`config.mk`:
```
export PLATFORM = ihp-sg13g2
export DESIGN_NAME = memory_access_stage
export DESIGN_NICKNAME = d
export VERILOG_FILES = /design/src/rtl/memory_stage_pkg.sv /design/src/rtl/load_store_align.sv /design/src/rtl/memory_access_stage.sv
export SDC_FILE = /design/constraint.sdc
export NUM_CORES = 1
export LEC_CHECK = 0
export BUFFER_PORTS_ARGS = -buffer_cell sg13g2_buf_4
export CORE_MARGIN = 22
export CORE_UTILIZATION = 38
export CTS_CLUSTER_SIZE = 4
export DETAILED_ROUTE_END_ITERATION = 8
export GPL_ROUTABILITY_DRIVEN = 0
export PLACE_DENSITY_LB_ADDON = 0.2
export SLEW_MARGIN = 25
export SYNTH_ARGS = -nofsm -noshare
export SYNTH_HDL_FRONTEND = slang
export SYNTH_HIERARCHICAL = 1
export SYNTH_SLANG_ARGS = --single-unit
```
`constraint.sdc`:
```
create_clock -name clock -period 2.1 [get_ports clock]
set_input_delay 0.42 -clock clock [delete_from_list [all_inputs] [get_ports clock]]
set_output_delay 0.42 -clock clock [all_outputs]
set_load 0.05 [all_outputs]
```
`src/rtl/memory_stage_pkg.sv`:
```
`default_nettype none
// ============================================================================
//  Module      : memory_stage_pkg
//  Description : Shared types and constants for the memory-access stage:
//                FSM state encoding, RV32I load/store funct3 codes, widths,
//                and a helper that flags funct3 codes with no RV32I meaning.
//  Revision    : 1.0  initial release
// ============================================================================
package memory_stage_pkg;

    localparam int unsigned c_xlen   = 32;
    localparam int unsigned c_be_w   = 4;
    localparam int unsigned c_rd_w   = 5;
    localparam int unsigned c_f3_wd  = 3;
    localparam int unsigned c_wait_w = 8;

    typedef enum logic [0:0] {
        ST_IDLE   = 1'b0,
        ST_ACCESS = 1'b1
    } state_t;

    // Load encodings
    localparam logic [2:0] c_f3_lb  = 3'b000;
    localparam logic [2:0] c_f3_lh  = 3'b001;
    localparam logic [2:0] c_f3_lw  = 3'b010;
    localparam logic [2:0] c_f3_lbu = 3'b100;
    localparam logic [2:0] c_f3_lhu = 3'b101;
    // Store encodings
    localparam logic [2:0] c_f3_sb  = 3'b000;
    localparam logic [2:0] c_f3_sh  = 3'b001;
    localparam logic [2:0] c_f3_sw  = 3'b010;

    function automatic logic f3_illegal(input logic [2:0] f3);
        return (f3 == 3'd3) || (f3 == 3'd6) || (f3 == 3'd7);
    endfunction

endpackage
`default_nettype wire

```
`src/rtl/load_store_align.sv`:
```
`default_nettype none
// ============================================================================
//  Module      : load_store_align
//  Description : Combinational lane steering for RV32I loads and stores.
//  Ports       : funct3      - size/sign code
//                addr_lsb    - byte offset within the word
//                store_data  - raw rs2 value
//                load_raw    - word returned by data memory
//                byte_enable - per-lane write enables
//                store_wdata - store value replicated into every lane
//                load_data   - selected lane, sign/zero extended
//                fault       - misaligned access or undefined funct3
//  Revision    : 1.0  initial release
// ============================================================================
module load_store_align
    import memory_stage_pkg::*;
(
    input  logic [c_f3_wd-1:0] funct3,
    input  logic [1:0]         addr_lsb,
    input  logic [c_xlen-1:0]  store_data,
    input  logic [c_xlen-1:0]  load_raw,
    output logic [c_be_w-1:0]  byte_enable,
    output logic [c_xlen-1:0]  store_wdata,
    output logic [c_xlen-1:0]  load_data,
    output logic               fault
);

    logic [c_xlen-1:0] w_shifted;
    logic [1:0]        w_size;

    // Bring the addressed lane down to bit 0 before extension.
    assign w_shifted = load_raw >> {addr_lsb, 3'b000};
    assign w_size    = funct3[1:0];

    always_comb begin
        byte_enable = 4'b1111;
        store_wdata = store_data;
        case (w_size)
            c_f3_sb[1:0]: begin
                byte_enable = 4'b0001 << addr_lsb;
                store_wdata = {4{store_data[7:0]}};
            end
            c_f3_sh[1:0]: begin
                byte_enable = 4'b0011 << addr_lsb;
                store_wdata = {2{store_data[15:0]}};
            end
            c_f3_sw[1:0]: begin
                byte_enable = 4'b1111;
                store_wdata = store_data;
            end
            default: ;
        endcase
    end

    always_comb begin
        load_data = load_raw;
        case (funct3)
            c_f3_lb:  load_data = {{24{w_shifted[7]}}, w_shifted[7:0]};
            c_f3_lh:  load_data = {{16{w_shifted[15]}}, w_shifted[15:0]};
            c_f3_lbu: load_data = {24'd0, w_shifted[7:0]};
            c_f3_lhu: load_data = {16'd0, w_shifted[15:0]};
            c_f3_lw:  load_data = load_raw;
            default:  load_data = load_raw;
        endcase
    end

    // funct3[1:0]==2'b10 covers LW/SW; 3'b110 is already caught as undefined.
    assign fault = f3_illegal(funct3)
                 | ((w_size == 2'b01) & addr_lsb[0])
                 | ((w_size == 2'b10) & (addr_lsb != 2'b00));

endmodule
`default_nettype wire

```
`src/rtl/memory_access_stage.sv`:
```
`default_nettype none
// ============================================================================
//  Module      : memory_access_stage
//  Description : RV32I memory stage. Non-memory ops and faulting accesses
//                pass to writeback in one cycle; legal loads/stores hold the
//                pipeline while a request is presented to data memory until
//                it acknowledges or the wait counter times out.
//  Ports       : clock/reset      - rising-edge clock, async active-low reset
//                valid..rd        - execute-to-memory register contents
//                dmem*            - data memory request/response
//                stall            - freezes the EX/MEM register and earlier
//                wb*              - writeback register
//  Revision    : 1.0  initial release
// ============================================================================
module memory_access_stage
    import memory_stage_pkg::*;
#(
    parameter int unsigned TIMEOUT_CYCLES = 64
) (
    input  logic                clock,
    input  logic                reset,
    input  logic                valid,
    input  logic                memoryReadEnable,
    input  logic                memoryWriteEnable,
    input  logic                writeBackFromMemoryOrAlu,
    input  logic                regWriteEnable,
    input  logic [c_xlen-1:0]   aluResult,
    input  logic [c_xlen-1:0]   rs2Data,
    input  logic [c_xlen-1:0]   pcAdder,
    input  logic [c_f3_wd-1:0]  funct3,
    input  logic [c_rd_w-1:0]   rd,
    output logic                dmemReq,
    output logic                dmemWe,
    output logic [c_xlen-1:0]   dmemAddr,
    output logic [c_xlen-1:0]   dmemWdata,
    output logic [c_be_w-1:0]   dmemByteEnable,
    input  logic                dmemAck,
    input  logic [c_xlen-1:0]   dmemRdata,
    output logic                stall,
    output logic                wbValid,
    output logic                wbRegWrite,
    output logic                wbFault,
    output logic                wbBusError,
    output logic [c_xlen-1:0]   wbData,
    output logic [c_xlen-1:0]   wbPcAdder,
    output logic [c_rd_w-1:0]   wbRd
);

    localparam logic [c_wait_w-1:0] c_timeout_last = c_wait_w'(TIMEOUT_CYCLES - 1);

    state_t r_state;
    state_t w_next_state;

    logic [c_wait_w-1:0] r_wait_cnt;
    logic [c_xlen-1:0]   r_addr;
    logic [c_xlen-1:0]   r_sdata;
    logic [c_xlen-1:0]   r_pc;
    logic [c_rd_w-1:0]   r_rd;
    logic [c_f3_wd-1:0]  r_f3;
    logic                r_store;
    logic                r_wbsel;
    logic                r_regwrite;

    logic                w_access;
    logic                w_mem_op;
    logic                w_fault;
    logic                w_legal;
    logic                w_timeout;
    logic [c_f3_wd-1:0]  w_al_f3;
    logic [1:0]          w_al_lsb;
    logic [c_xlen-1:0]   w_al_sdata;
    logic [c_be_w-1:0]   w_byte_enable;
    logic [c_xlen-1:0]   w_store_wdata;
    logic [c_xlen-1:0]   w_load_data;

    assign w_access = (r_state == ST_ACCESS);
    assign w_mem_op = valid & (memoryReadEnable | memoryWriteEnable);
    assign w_legal  = w_mem_op & ~w_fault;
    assign w_timeout = w_access & ~dmemAck & (r_wait_cnt == c_timeout_last);

    // One aligner serves both phases: the fault check only matters in IDLE
    // (live inputs), lane steering only in ACCESS (latched op).
    assign w_al_f3    = w_access ? r_f3          : funct3;
    assign w_al_lsb   = w_access ? r_addr[1:0]   : aluResult[1:0];
    assign w_al_sdata = w_access ? r_sdata       : rs2Data;

    load_store_align u_align (
        .funct3      (w_al_f3),
        .addr_lsb    (w_al_lsb),
        .store_data  (w_al_sdata),
        .load_raw    (dmemRdata),
        .byte_enable (w_byte_enable),
        .store_wdata (w_store_wdata),
        .load_data   (w_load_data),
        .fault       (w_fault)
    );

    // State register
    always_ff @(posedge clock or negedge reset) begin
        if (!reset) r_state <= ST_IDLE;
        else        r_state <= w_next_state;
    end

    // Next-state logic
    always_comb begin
        w_next_state = r_state;
        case (r_state)
            ST_IDLE:   if (w_legal) w_next_state = ST_ACCESS;
            ST_ACCESS: if (dmemAck || w_timeout) w_next_state = ST_IDLE;
            default:   w_next_state = ST_IDLE;
        endcase
    end

    // Output logic; stall is forced low while reset is held.
    always_comb begin
        stall          = 1'b0;
        dmemReq        = 1'b0;
        dmemWe         = 1'b0;
        dmemAddr       = '0;
        dmemWdata      = '0;
        dmemByteEnable = '0;
        if (reset) begin
            case (r_state)
                ST_IDLE: stall = w_legal;
                ST_ACCESS: begin
                    dmemReq        = 1'b1;
                    dmemWe         = r_store;
                    dmemAddr       = {r_addr[31:2], 2'b00};
                    dmemWdata      = w_store_wdata;
                    dmemByteEnable = w_byte_enable;
                    stall          = ~dmemAck & ~w_timeout;
                end
                default: ;
            endcase
        end
    end

    // Wait counter and operand capture
    always_ff @(posedge clock or negedge reset) begin
        if (!reset) begin
            r_wait_cnt <= '0;
            r_addr     <= '0;
            r_sdata    <= '0;
            r_pc       <= '0;
            r_rd       <= '0;
            r_f3       <= '0;
            r_store    <= 1'b0;
            r_wbsel    <= 1'b0;
            r_regwrite <= 1'b0;
        end else if (!w_access) begin
            if (w_legal) begin
                r_wait_cnt <= '0;
                r_addr     <= aluResult;
                r_sdata    <= rs2Data;
                r_pc       <= pcAdder;
                r_rd       <= rd;
                r_f3       <= funct3;
                r_store    <= memoryWriteEnable;
                r_wbsel    <= writeBackFromMemoryOrAlu;
                r_regwrite <= regWriteEnable;
            end
        end else if (!dmemAck) begin
            r_wait_cnt <= r_wait_cnt + 8'd1;
        end
    end

    // Writeback register: only wbValid is refreshed on idle cycles.
    always_ff @(posedge clock or negedge reset) begin
        if (!reset) begin
            wbValid    <= 1'b0;
            wbRegWrite <= 1'b0;
            wbFault    <= 1'b0;
            wbBusError <= 1'b0;
            wbData     <= '0;
            wbPcAdder  <= '0;
            wbRd       <= '0;
        end else if (!w_access) begin
            if (valid && !w_legal) begin
                // Non-memory op, or a memory op rejected by the aligner.
                wbValid    <= 1'b1;
                wbRegWrite <= regWriteEnable & ~w_mem_op;
                wbFault    <= w_mem_op;
                wbBusError <= 1'b0;
                wbData     <= aluResult;
                wbPcAdder  <= pcAdder;
                wbRd       <= rd;
            end else begin
                wbValid    <= 1'b0;
            end
        end else if (dmemAck) begin
            wbValid    <= 1'b1;
            wbRegWrite <= r_regwrite & ~r_store;
            wbFault    <= 1'b0;
            wbBusError <= 1'b0;
            wbData     <= r_wbsel ? w_load_data : r_addr;
            wbPcAdder  <= r_pc;
            wbRd       <= r_rd;
        end else if (w_timeout) begin
            wbValid    <= 1'b1;
            wbRegWrite <= 1'b0;
            wbFault    <= 1'b0;
            wbBusError <= 1'b1;
            wbData     <= r_addr;
            wbPcAdder  <= r_pc;
            wbRd       <= r_rd;
        end else begin
            wbValid    <= 1'b0;
        end
    end

endmodule
`default_nettype wire

```
## Word-level counts from Yosys, hierarchy flattened

Index checks and enable logic that the tools add are counted.

- Output and inout bits: 144
- Input bits: 144
- Flip-flop bits (word level): 189
- Logic and storage cells: 114

- Reduce and logical (&&, ||, !) cells: 13
- Equal/unequal tests: 11
- Bitwise operators: 18
- Add/subtract/negate cells: 1
- Mux-type cells: 51
- Shift operators: 3

Operators by type and width:

| cell | count |
|---|---|
| 2-to-1 mux 32 bit | 13 |
| one-hot mux 32 bit (4 select lines) | 1 |
| one-hot mux 32 bit (2 select lines) | 1 |
| >> shifter 32 x 5 -> 16 bit | 1 |
| 2-to-1 mux 8 bit | 3 |
| 2-to-1 mux 1 bit | 22 |
| 2-to-1 mux 5 bit | 4 |
| equality test 3 bit, second input constant | 4 |
| bitwise AND 1 bit | 9 |
| adder 8 x 1 -> 8 bit, second input constant | 1 |
| equality test 8 x 6 -> 1 bit, second input constant | 1 |
| 2-to-1 mux 4 bit | 2 |
| one-hot mux 4 bit (2 select lines) | 1 |
| NOT 1 bit | 6 |
| AND reduction 2 bit | 3 |
| nonzero test 2 bit | 3 |
| one-hot mux 1 bit (2 select lines) | 2 |
| left shift 1 x 2 -> 4 bit, first input constant | 1 |
| left shift 2 x 2 -> 4 bit, first input constant | 1 |
| equality test 3 x 1 -> 1 bit, second input constant | 1 |
| equality test 3 x 2 -> 1 bit, second input constant | 1 |
| zero test 3 bit | 1 |
| logical OR 1 bit | 3 |
| 2-to-1 mux 3 bit | 1 |
| other kinds (9) | 11 |

## Longest topological paths before layout

Gate-level depths: netlist (run 1).

- Depth in word-level cells: 12
- Depth in mapped cells: 16
- Depth with buffers taken out: 9

## Cells and area by module

Netlist (run 1), hierarchy kept.

Modules (own cells, without submodules):

| module | sequential area each (um^2) | area an instance (um^2) | cells an instance | instances |
|---|---|---|---|---|
| memory_access_stage | 9258.9 | 17019.0 | 691 | 1 |
| load_store_align | 0.0 | 1973.3 | 172 | 1 |

## Least setup slack after synthesis (run 1)

No wires, ideal clock.

- Path kind: reg2out
- Start: register r_state
- End: output port stall
- Data arrival time: 1.850 ns
- Slack: -0.170 ns
- Data required time: 1.680 ns
- Stages on the path, launching flop included: 13
- Path buffers: 6
- Path through: dfrbpq_1 > buf_4 > buf_2 > buf_1 > mux2_1 > buf_1 > nor2_1 > buf_1 > nor2_1 > or3_1 > buf_2 > o21ai_1 > and2_1

- Longest elaborated chain between the ends: 10
- Elaborated cells between the ends (all ways): 23
- Classes of those cells: eq/ne (5); mux (4); bitwise (11); reduce/logical (3)

RTL lines:

| element | RTL line | RTL |
|---|---|---|
| start: declaration | memory_access_stage.sv:51 | `state_t r_state;` |
| start signal: assignment | memory_access_stage.sv:101 | `else r_state <= w_next_state;` |
| 2-to-1 mux 3 bit * | memory_access_stage.sv:83 | `assign w_al_f3 = w_access ? r_f3 : funct3;` |
| net w_al_f3[0] | memory_access_stage.sv:69 | `logic [c_f3_wd-1:0] w_al_f3;` |
| equality test 3 x 2 -> 1 bit or equality test 3 bit (tied branches) | memory_stage_pkg.sv:34 | `return (f3 == 3'd3) \|\| (f3 == 3'd6) \|\| (f3 == 3'd7);` |
| logical OR 1 bit (2 in series) | memory_stage_pkg.sv:34 |  |
| bitwise OR 1 bit | load_store_align.sv:69 | `\| ((w_size == 2'b01) & addr_lsb[0])` |
| bitwise OR 1 bit * | load_store_align.sv:70 | `\| ((w_size == 2'b10) & (addr_lsb != 2'b00));` |
| net w_fault | memory_access_stage.sv:66 | `logic w_fault;` |
| NOT 1 bit * | memory_access_stage.sv:78 | `assign w_legal = w_mem_op & ~w_fault;` |
| bitwise AND 1 bit * | memory_access_stage.sv:78 |  |
| one-hot mux 1 bit (2 select lines) * | memory_access_stage.sv:123 | `case (r_state)` |
| 2-to-1 mux 1 bit * | memory_access_stage.sv:122 | `if (reset) begin` |
| end: declaration | memory_access_stage.sv:39 | `output logic stall,` |

The timed path passes the listed nets; every way through them passes the cells marked *.

## Worst setup path in the final report (run 1)

Same ends and word-level chain as after synthesis.

==> out/metrics.csv, run 1 <==
metric;value;unit
Tapcells;0;
share of the synthesized area in the top cell type;48.8;%
Hold Path Class;in -> reg;
Clock Skew;5.23;ps
hpwl dp;38.4;mm
RSZ-0062 raised after global routing;yes;
H-tree lvl count;5;
peak fanout along the critical path;6;
GRT Resource Usage Total;8.57;%
Post-Place Cell Area;23400;um^2
CP dominant cell by count;nor2_2;
worst-skew pair later-pin latency;370;ps
dpl cells;1208;
antenna cells;0;
Clock Pin Slew Worst Setup and Hold Paths;30;ps
Final Critical Period;2080;ps
Nets;1418;
Syn Inst Count;863;
Seq/Total Area, Yosys;48.8;%
Final Max Slew Viols;0;
violated checks;fanout limit;
vias in the first global route;8730;
FMAX;481;MHz
crit path capture type;primary output;
CP arrival;1660;ps
initial core utilization;38.8;%
num ports;288;
first-pass GRT wire length;68.8;mm
Worst Tran Pin Value;447;ps
wire per inst;37.2;um
Critical Path RT;1680;ps
routed vias/inst;6.18;
Post-Layout Cell Count;1275;
slowest stage delay, CP;230;ps
number of max-cap violations;0;
synthesis warning total;4;
cell area after layout;25200;um^2
status;complete, but fails checks;
Reg area;9260;um^2
Hold Buf Count CTS;0;
die width;268;um
DRT antenna net count;0;
GR Overflow Total;0;
crit share post-route;98.9;%
CTS tree;built;
max-fanout violation count;1;
worst-path cell chain;buf_1 > mux2_2 > nor2_2 > nand2_2 > a21oi_2 > nor2_2 > or3_1 > o21ai_1 > and2_2 > buf_8;
drc violations;0;
Placement Rows;58;
Lkg Pwr;1710;nW
CP Launch Type;register;
Die H;268;um
largest net degree at the start of global routing;17;
Pwr Total;0.0200;W
Distinct cells, synth;34;
initial antenna violation count;0;
filler cell count;2635;
Mean Syn Cell Area;22.0;um^2
TritonCTS buffer count;49;
area leader, netlist;dfrbpq_1;
Post-Syn Area;19000;um^2
CTS Root Buffer Type;buf_8;
Post-Route WL;47.5;mm
critical path type;reg -> out;
via count of the routed design;7885;
Multi-input gate area;8640;um^2
# clock sinks;189;
endpoints failing setup;0;
die area;71600;um^2
1st-iter DRT viols;294;
synth-to-layout area growth;32.8;%
Core ar.;48900;um^2
share of cells above drive strength 1;32.9;%
slew margin rel.;82.2;%
count of input and output buffers;285;
maximum vdd drop;11.6;mV
Max Buffers Root-to-Sink;3;
final hold vios;0;
TNS Setup;0;ps
pwr/cell area;791;nW/um^2
synth top area cells;dfrbpq_1, mux2_1, and2_1;
Worst path slowest cell;dfrbpq_2;
register bit total from synthesis;189;
router iterations before antenna repair;4;
state kept, by name (all words and copies together) (netlist names), 3 cells and up:
| name | cells |
|---|---|
| r_addr | 32 |
| r_pc | 32 |
| r_sdata | 32 |
| wbData | 32 |
| wbPcAdder | 32 |
| r_wait_cnt | 8 |
| r_rd | 5 |
| wbRd | 5 |
| r_f3 | 3 |
synthesized netlist by cell type (all sizes together):
cell and instances:
buf 76, and2 71, mux4 1, nand2b 4, nor4 2, o21ai 27
a22oi 23, nor2 11, a21oi 26, inv 12, or3 2, a21o 22
nor3 4, mux2 343, xnor2 1, or4 2, nand4 2, nand3b 1
nand3 11, tielo 1, nor2b 14, nand2 18, dfrbpq 189
report_power, final:
group | switching, W | internal [W] | total (W)
logic | 0.00405 | 0.00444 | 0.00849
registers | 0.000702 | 0.00736 | 0.00806
clock network | 0.00115 | 0.00226 | 0.00341
total | 0.00590 | 0.0141 | 0.0200
stage by stage:
step	utilization, %	hold slack, ps	setup WS, ps
after floorplan	-	289	13.2
after global placement	47.7	293	30.1
after detailed placement	47.7	297	22.3
after CTS	51.1	178	-51.5
after global routing	51.5	195	-88.5
final	51.5	216	22.7
critical path, delay by kind of cell, from the launching register on:
family / cells / cell delay, ps
flip-flops: 1 / 230
buffers and inverters: 2 / 190
multiplexers: 1 / 200
AO/OA/AOI/OAI: 2 / 150
AND/OR/NAND/NOR: 5 / 520
final cells by class:
cell class,count,share of cell area [%]
clock buffer,49,5.96
clock inverter,3,0.0647
inverter,12,0.273
multi-input combinational,585,34.2
sequential,189,36.7
tie,2,0.0575
timing repair buffer,435,22.7
timing repair:
action                                  CTS  global route
endpoints found under the setup margin   69            41
pin swaps                                 7             7
gates resized for setup                  26            25
endpoints found under the hold margin     0             0
setup buffers                             7             9
logic make-up (layout without fill, tap and decap cells):
kind of cell,after synthesis,in the layout,synth area share [%]
mux,344,344,33.1
flops,189,189,48.8
simple gates,142,142,6.74
compound gates,98,98,5.37
buf+inv,88,499,5.89
other cells,1,2,0.0382
xor+xnor,1,1,0.0764
worst paths after layout:
path	endpoint	slack, ps	cells after the start	startpoint
worst max-delay path	stall	20	10	r_state
worst min-delay path	r_store	220	3	memoryWriteEnable
worst max register to register	wbData[24]	280	13	r_state
worst min register to register	wbBusError	300	2	wbBusError
max in group asynchronous	r_sdata[10]	850	6	reset
min in group asynchronous	wbPcAdder[13]	420	2	reset
placed cells by master (no fill, tap or decap), types with 8 or more instances in the layout:
cell / instances
nand2_1: 17
buf_16: 16
o21ai_1: 27
nor2b_1: 13
buf_4: 291
a21oi_1: 23
dfrbpq_1: 188
inv_1: 13
nor2_1: 8
mux2_1: 323
mux2_2: 20
nand3_1: 11
buf_2: 16
a21o_1: 21
buf_8: 59
buf_1: 102
and2_1: 67
a22oi_1: 23
routing by layer:
layer | vias to the layer above | global-route usage (%) | routed length, um
Metal1 | 4047 | - | -
Metal2 | 3714 | 19.6 | 23100
Metal3 | 122 | 14.9 | 23300
Metal4 | 2 | 0.204 | 1100
Metal5 | - | 0 | 26
Note: power is estimated with default switching activity, not from simulation.
==> inputs of run 2 (changes only) <==
==> constraint.sdc (replaced) <==
create_clock -name clock -period 1.9 [get_ports clock]
set_input_delay 0.38 -clock clock [delete_from_list [all_inputs] [get_ports clock]]
set_output_delay 0.38 -clock clock [all_outputs]
set_load 0.05 [all_outputs]
==> out/metrics.csv, run 2 (same netlist as run 1, synthesis figures left out) <==
metric;value;unit;change
Nets;1461;;was 1418
count of input and output buffers;285;;unchanged
slew margin rel.;84.9;%;was 82.2%
violated checks;fanout limit, setup timing;;was fanout limit
die width;268;um;unchanged
pwr/cell area;870;nW/um^2;was 791 nW/um^2
Clock Skew;14.5;ps;was 5.23 ps
Post-Place Cell Area;23800;um^2;was 23400 um^2
max-fanout violation count;1;;unchanged
Worst path slowest cell;dfrbpq_2;;unchanged
Critical Path RT;1520;ps;was 1680 ps
endpoints failing setup;30;;was 0
Lkg Pwr;1680;nW;was 1710 nW
Final Critical Period;2010;ps;
crit share post-route;106;%;
Pwr Total;0.0228;W;was 0.0200 W
most frequent cells in the layout;mux2_1, buf_4, dfrbpq_1;;unchanged
Placement Rows;58;;unchanged
cell area after layout;26200;um^2;was 25200 um^2
TritonCTS buffer count;49;;unchanged
Max Buffers Root-to-Sink;3;;unchanged
share of cells above drive strength 1;34.8;%;was 32.9%
worst-skew pair later-pin latency;380;ps;was 370 ps
most common cell after layout, fill and taps aside;mux2_1;;unchanged
FMAX;497;MHz;
synth-to-layout area growth;37.8;%;was 32.8%
drc violations;0;;unchanged
CP top delay family;buffers and inverters;;was simple AND/OR/NAND/NOR gates
Hold WS;182;ps;was 216 ps
Tapcells;0;;unchanged
worst-path cell chain;buf_8 > buf_16 > nor2b_2 > a21o_2 > buf_4 > buf_8 > buf_8 > buf_16 > o21ai_1 > and2_2 > buf_8;;was buf_1 > mux2_2 > nor2_2 > nand2_2 > a21oi_2 > nor2_2 > or3_1 > o21ai_1 > and2_2 > buf_8
num ports;288;;unchanged
router iterations before antenna repair;4;;unchanged
1st-iter DRT viols;285;;was 294
initial core utilization;38.8;%;unchanged
Worst Slack Setup Final;-112;ps;was 22.7 ps
vias in the first global route;8866;;was 8730
Setup crit start;r_state;;unchanged
wire per inst;36.4;um;was 37.2 um
final hold vios;0;;unchanged
DRT antenna net count;0;;unchanged
GRT Resource Usage Total;8.69;%;was 8.57%
peak fanout along the critical path;7;;was 6
CP bufs+invs;7;;was 2
Hold Path Class;in -> reg;;unchanged
first-pass GRT wire length;69.8;mm;was 68.8 mm
die area;71600;um^2;unchanged
Core ar.;48900;um^2;unchanged
reg2reg start;r_state;;unchanged
hpwl dp;38.9;mm;was 38.4 mm
CP Launch Type;register;;unchanged
Clock Pin Slew Worst Setup and Hold Paths;30;ps;about the same
filler cell count;2608;;was 2635
hold path start;memoryWriteEnable;;unchanged
Worst Tran Pin Value;378;ps;was 447 ps
Place WS;-74.2;ps;was 22.3 ps
slowest stage delay, CP;210;ps;was 230 ps
CTS tree;built;;unchanged
TNS Setup;-1030;ps;was 0 ps
Post-Route WL;48.0;mm;was 47.5 mm
RSZ-0062 raised after global routing;yes;;unchanged
Die H;268;um;unchanged
CP arrival;1630;ps;was 1660 ps
CP dominant cell by count;buf_8;;was nor2_2
maximum vdd drop;7.20;mV;was 11.6 mV
via count of the routed design;7874;;was 7885
Final Max Slew Viols;0;;unchanged
H-tree lvl count;5;;unchanged
number of max-cap violations;0;;unchanged
crit path capture type;primary output;;unchanged
status;complete, but fails checks;;unchanged
CTS Root Buffer Type;buf_8;;unchanged
antenna cells;0;;unchanged
largest net degree at the start of global routing;17;;unchanged
initial antenna violation count;0;;unchanged
routed vias/inst;5.97;;was 6.18
# clock sinks;189;;unchanged
critical path type;reg -> out;;unchanged
GR Overflow Total;0;;unchanged
run 2: changes by cell type in the layout (fill, tap and decap cells not counted), moves of 6 or more:
cell / before / now
buf_1: 102 / 118
buf_2: 16 / 22
buf_8: 59 / 84
buf_16: 16 / 23
buf_4: 291 / 280
run 2: final timing paths:
path | to | slack, ps | depth (start not counted)
worst max-delay path | dmemByteEnable[0] | -110 | 11
worst min-delay path | r_store | 180 | 3
worst max register to register | wbData[28] | -30 | 16
worst min register to register | wbBusError | 310 | 2
max in group asynchronous | r_sdata[20] | 690 | 5
min in group asynchronous | wbPcAdder[21] | 350 | 2
run 2: cell type report:
cell class / count / area (um^2) / share of cell area, %
timing repair buffer: 478 / 6640 / 25.4
tie: 2 / 14.5 / 0.0555
multi-input combinational: 585 / 8670 / 33.1
sequential: 189 / 9260 / 35.4
clock inverter: 3 / 16.3 / 0.0624
clock buffer: 49 / 1500 / 5.75
inverter: 12 / 72.6 / 0.277
run 2: where the power goes:
| part | total, W | internal [W] | switching [W] |
|---|---|---|---|
| sequential | 0.00890 | 0.00813 | 0.000770 |
| clock | 0.00382 | 0.00250 | 0.00131 |
| combinational | 0.0100 | 0.00546 | 0.00458 |
| total | 0.0228 | 0.0161 | 0.00667 |
run 2: metrics by stage:
stage	instances	util [%]
finish	1318	53.5
CTS	1313	53.0
detailed placement	1237	48.7
floorplan	864	-
global route	1318	53.5
global placement	1237	48.7
run 2: worst register-to-register path: stages, from the launching register on:
cell,delay [ps]
dfrbpq_2,210
buf_8,90
buf_16,70
nor2b_2,50
a21o_2,110
buf_4,110
buf_8,70
buf_8,80
nor2b_2,50
buf_8,90
a22oi_1,120
a21oi_2,160
buf_2,120
a21o_1,110
mux2_2,130
mux2_2,140
mux2_1,120
run 2: layer usage:
metal / global-route usage, % / routed length (um) / vias up / share of wire, %
Metal1: - / - / 4145 / -
Metal2: 20.0 / 24200 / 3646 / 50
Metal3: 15.1 / 23100 / 83 / 48
Metal4: 0.168 / 637 / 0 / 1.3
Metal5: 0 / 0 / - / 0
run 2: timing repair:
action / CTS / global route
gates resized for setup: 68 / 28
setup buffers: 25 / 11
pin swaps: 13 / 14
setup endpoints to repair: 69 / 62
hold buffers: 0 / 0
==> inputs of run 3 (changes only) <==
--- a/config.mk
+++ b/config.mk
@@ -8,10 +8,11 @@
 export BUFFER_PORTS_ARGS = -buffer_cell sg13g2_buf_4
 export CORE_MARGIN = 22
 export CORE_UTILIZATION = 38
+export CTS_BUF_LIST = sg13g2_buf_8
+export CTS_CLUSTER_DIAMETER = 30
 export CTS_CLUSTER_SIZE = 4
 export DETAILED_ROUTE_END_ITERATION = 8
 export GPL_ROUTABILITY_DRIVEN = 0
-export PLACE_DENSITY_LB_ADDON = 0.2
 export SLEW_MARGIN = 25
 export SYNTH_ARGS = -nofsm -noshare
 export SYNTH_HDL_FRONTEND = slang
==> out/metrics.csv, run 3 (same netlist as run 1, synthesis figures left out) <==
metric;value;unit;change
status;complete, but fails checks;;unchanged
violated checks;fanout limit, setup timing;;unchanged
R2R cell count;18;;was 16
1st-iter DRT viols;361;;was 285
vias in the first global route;8775;;was 8866
peak fanout along the critical path;7;;unchanged
Worst Tran Pin Value;284;ps;was 378 ps
initial antenna violation count;0;;unchanged
CP arrival;1560;ps;was 1630 ps
drc violations;0;;unchanged
Final Critical Period;1940;ps;was 2010 ps
Tapcells;0;;unchanged
first-pass GRT wire length;70.0;mm;was 69.8 mm
TritonCTS buffer count;49;;unchanged
maximum vdd drop;7.41;mV;was 7.20 mV
num ports;288;;unchanged
hold path cells;3;;unchanged
router iterations before antenna repair;4;;unchanged
Critical Path RT;1520;ps;about the same
endpoints failing setup;2;;was 30
Max Buffers Root-to-Sink;3;;unchanged
largest net degree at the start of global routing;17;;unchanged
Placement Rows;58;;unchanged
Lkg Pwr;1700;nW;was 1680 nW
worst-skew pair later-pin latency;310;ps;was 380 ps
most frequent cells in the layout;mux2_1, buf_4, dfrbpq_1;;unchanged
max-fanout violation count;1;;unchanged
Pwr Total;0.0219;W;was 0.0228 W
Core ar.;48900;um^2;unchanged
die area;71600;um^2;unchanged
Post-Route WL;48.3;mm;was 48.0 mm
filler cell count;2620;;was 2608
Hold Path Sink;r_store;;unchanged
hold path start;memoryWriteEnable;;unchanged
Die H;268;um;unchanged
number of max-cap violations;0;;unchanged
CP Launch Type;register;;unchanged
FMAX;514;MHz;was 497 MHz
most common cell after layout, fill and taps aside;mux2_1;;unchanged
H-tree lvl count;5;;unchanged
count of input and output buffers;285;;unchanged
pwr/cell area;854;nW/um^2;was 870 nW/um^2
CTS tree;built;;unchanged
R2R Path End;wbData[15];;was wbData[28]
critical path type;reg -> out;;unchanged
antenna cells;0;;unchanged
Nets;1458;;was 1461
share of cells above drive strength 1;34.9;%;was 34.8%
DRT antenna net count;0;;unchanged
Place WS;-61.4;ps;was -74.2 ps
slowest stage delay, CP;200;ps;was 210 ps
final hold vios;0;;unchanged
crit share post-route;102;%;was 106%
Final Max Slew Viols;0;;unchanged
Hold Path Class;in -> reg;;unchanged
crit path capture type;primary output;;unchanged
Worst path slowest cell;dfrbpq_2;;unchanged
via count of the routed design;7995;;was 7874
initial core utilization;38.8;%;unchanged
RSZ-0062 raised after global routing;yes;;unchanged
Worst Slack Setup Final;-44.5;ps;was -112 ps
worst-path cell chain;buf_8 > mux2_2 > nor2_2 > buf_1 > nand2_2 > a21oi_2 > nor2_2 > or3_1 > o21ai_1 > and2_2 > buf_8;;was buf_8 > buf_16 > nor2b_2 > a21o_2 > buf_4 > buf_8 > buf_8 > buf_16 > o21ai_1 > and2_2 > buf_8
synth-to-layout area growth;34.8;%;was 37.8%
routed vias/inst;6.08;;was 5.97
Clock Skew;7.82;ps;was 14.5 ps
hpwl dp;39.0;mm;was 38.9 mm
die width;268;um;unchanged
slew margin rel.;88.7;%;was 84.9%
GRT Resource Usage Total;8.75;%;was 8.69%
wire per inst;36.7;um;was 36.4 um
reg2reg start;r_state;;unchanged
CTS Root Buffer Type;buf_8;;unchanged
Clock Pin Slew Worst Setup and Hold Paths;30;ps;about the same
# clock sinks;189;;unchanged
r2r setup slk;90;ps;was -30 ps
GR Overflow Total;0;;unchanged
Hold Buf Count CTS;0;;unchanged
## run 3: worst max-delay path by stage
stage	endpoint	slack, ps	cells after the start	start
global placement	wbPcAdder[31]	-50	12	aluResult[1]
global route	stall	-170	11	r_state
floorplan	stall	9	15	r_state
CTS	dmemWdata[27]	-50	8	r_state
detailed placement	wbPcAdder[13]	-60	12	aluResult[1]
finish	stall	-40	11	r_state
## run 3: critical path, delay by kind of cell, from the launching register on
| kind | cells | cell delay (ps) |
|---|---|---|
| AND/OR/NAND/NOR | 5 | 470 |
| multiplexers | 1 | 190 |
| buffers and inverters | 3 | 260 |
| AO/OA/AOI/OAI | 2 | 140 |
| flip-flops | 1 | 200 |
## run 3: per-stage QoR
stage	hold slack, ps	util (%)	area [um^2]	TNS (ps)	std cells
after detailed placement	305	48.4	23700	-2060	1233
after CTS	209	51.6	25200	-354	1307
final	243	52.3	25600	-47.2	1315
after global routing	195	52.3	25600	-2250	1315
after global placement	304	48.4	23700	-1070	1233
after floorplan	289	-	19100	0	864
## run 3: report_power, final
part | internal (W) | switching (W)
clock network | 0.00189 | 0.00115
registers | 0.00813 | 0.000763
logic | 0.00531 | 0.00461
total | 0.0153 | 0.00653
## run 3: repair_timing
item	CTS	global route
cloned	0	0
endpoints found under the setup margin	28	129
resized for setup	41	45
pin swaps	13	20
setup buffers	22	16
## run 3: layer usage
metal	routed length [um]	track usage (%)	vias up
Metal3	23300	15.1	138
Metal1	-	-	4118
Metal4	839	0.0480	3
Metal2	24100	20.3	3736
Metal5	12	0	-
## run 3: cell type report
type,instances,area [um^2],share of cell area (%)
Multi-Input combinational cell,585,8670,33.9
Tie cell,2,14.5,0.0567
Clock inverter,3,16.3,0.0638
Sequential cell,189,9260,36.2
Clock buffer,49,1160,4.52
Timing Repair Buffer,475,6400,25.0
Inverter,12,72.6,0.284
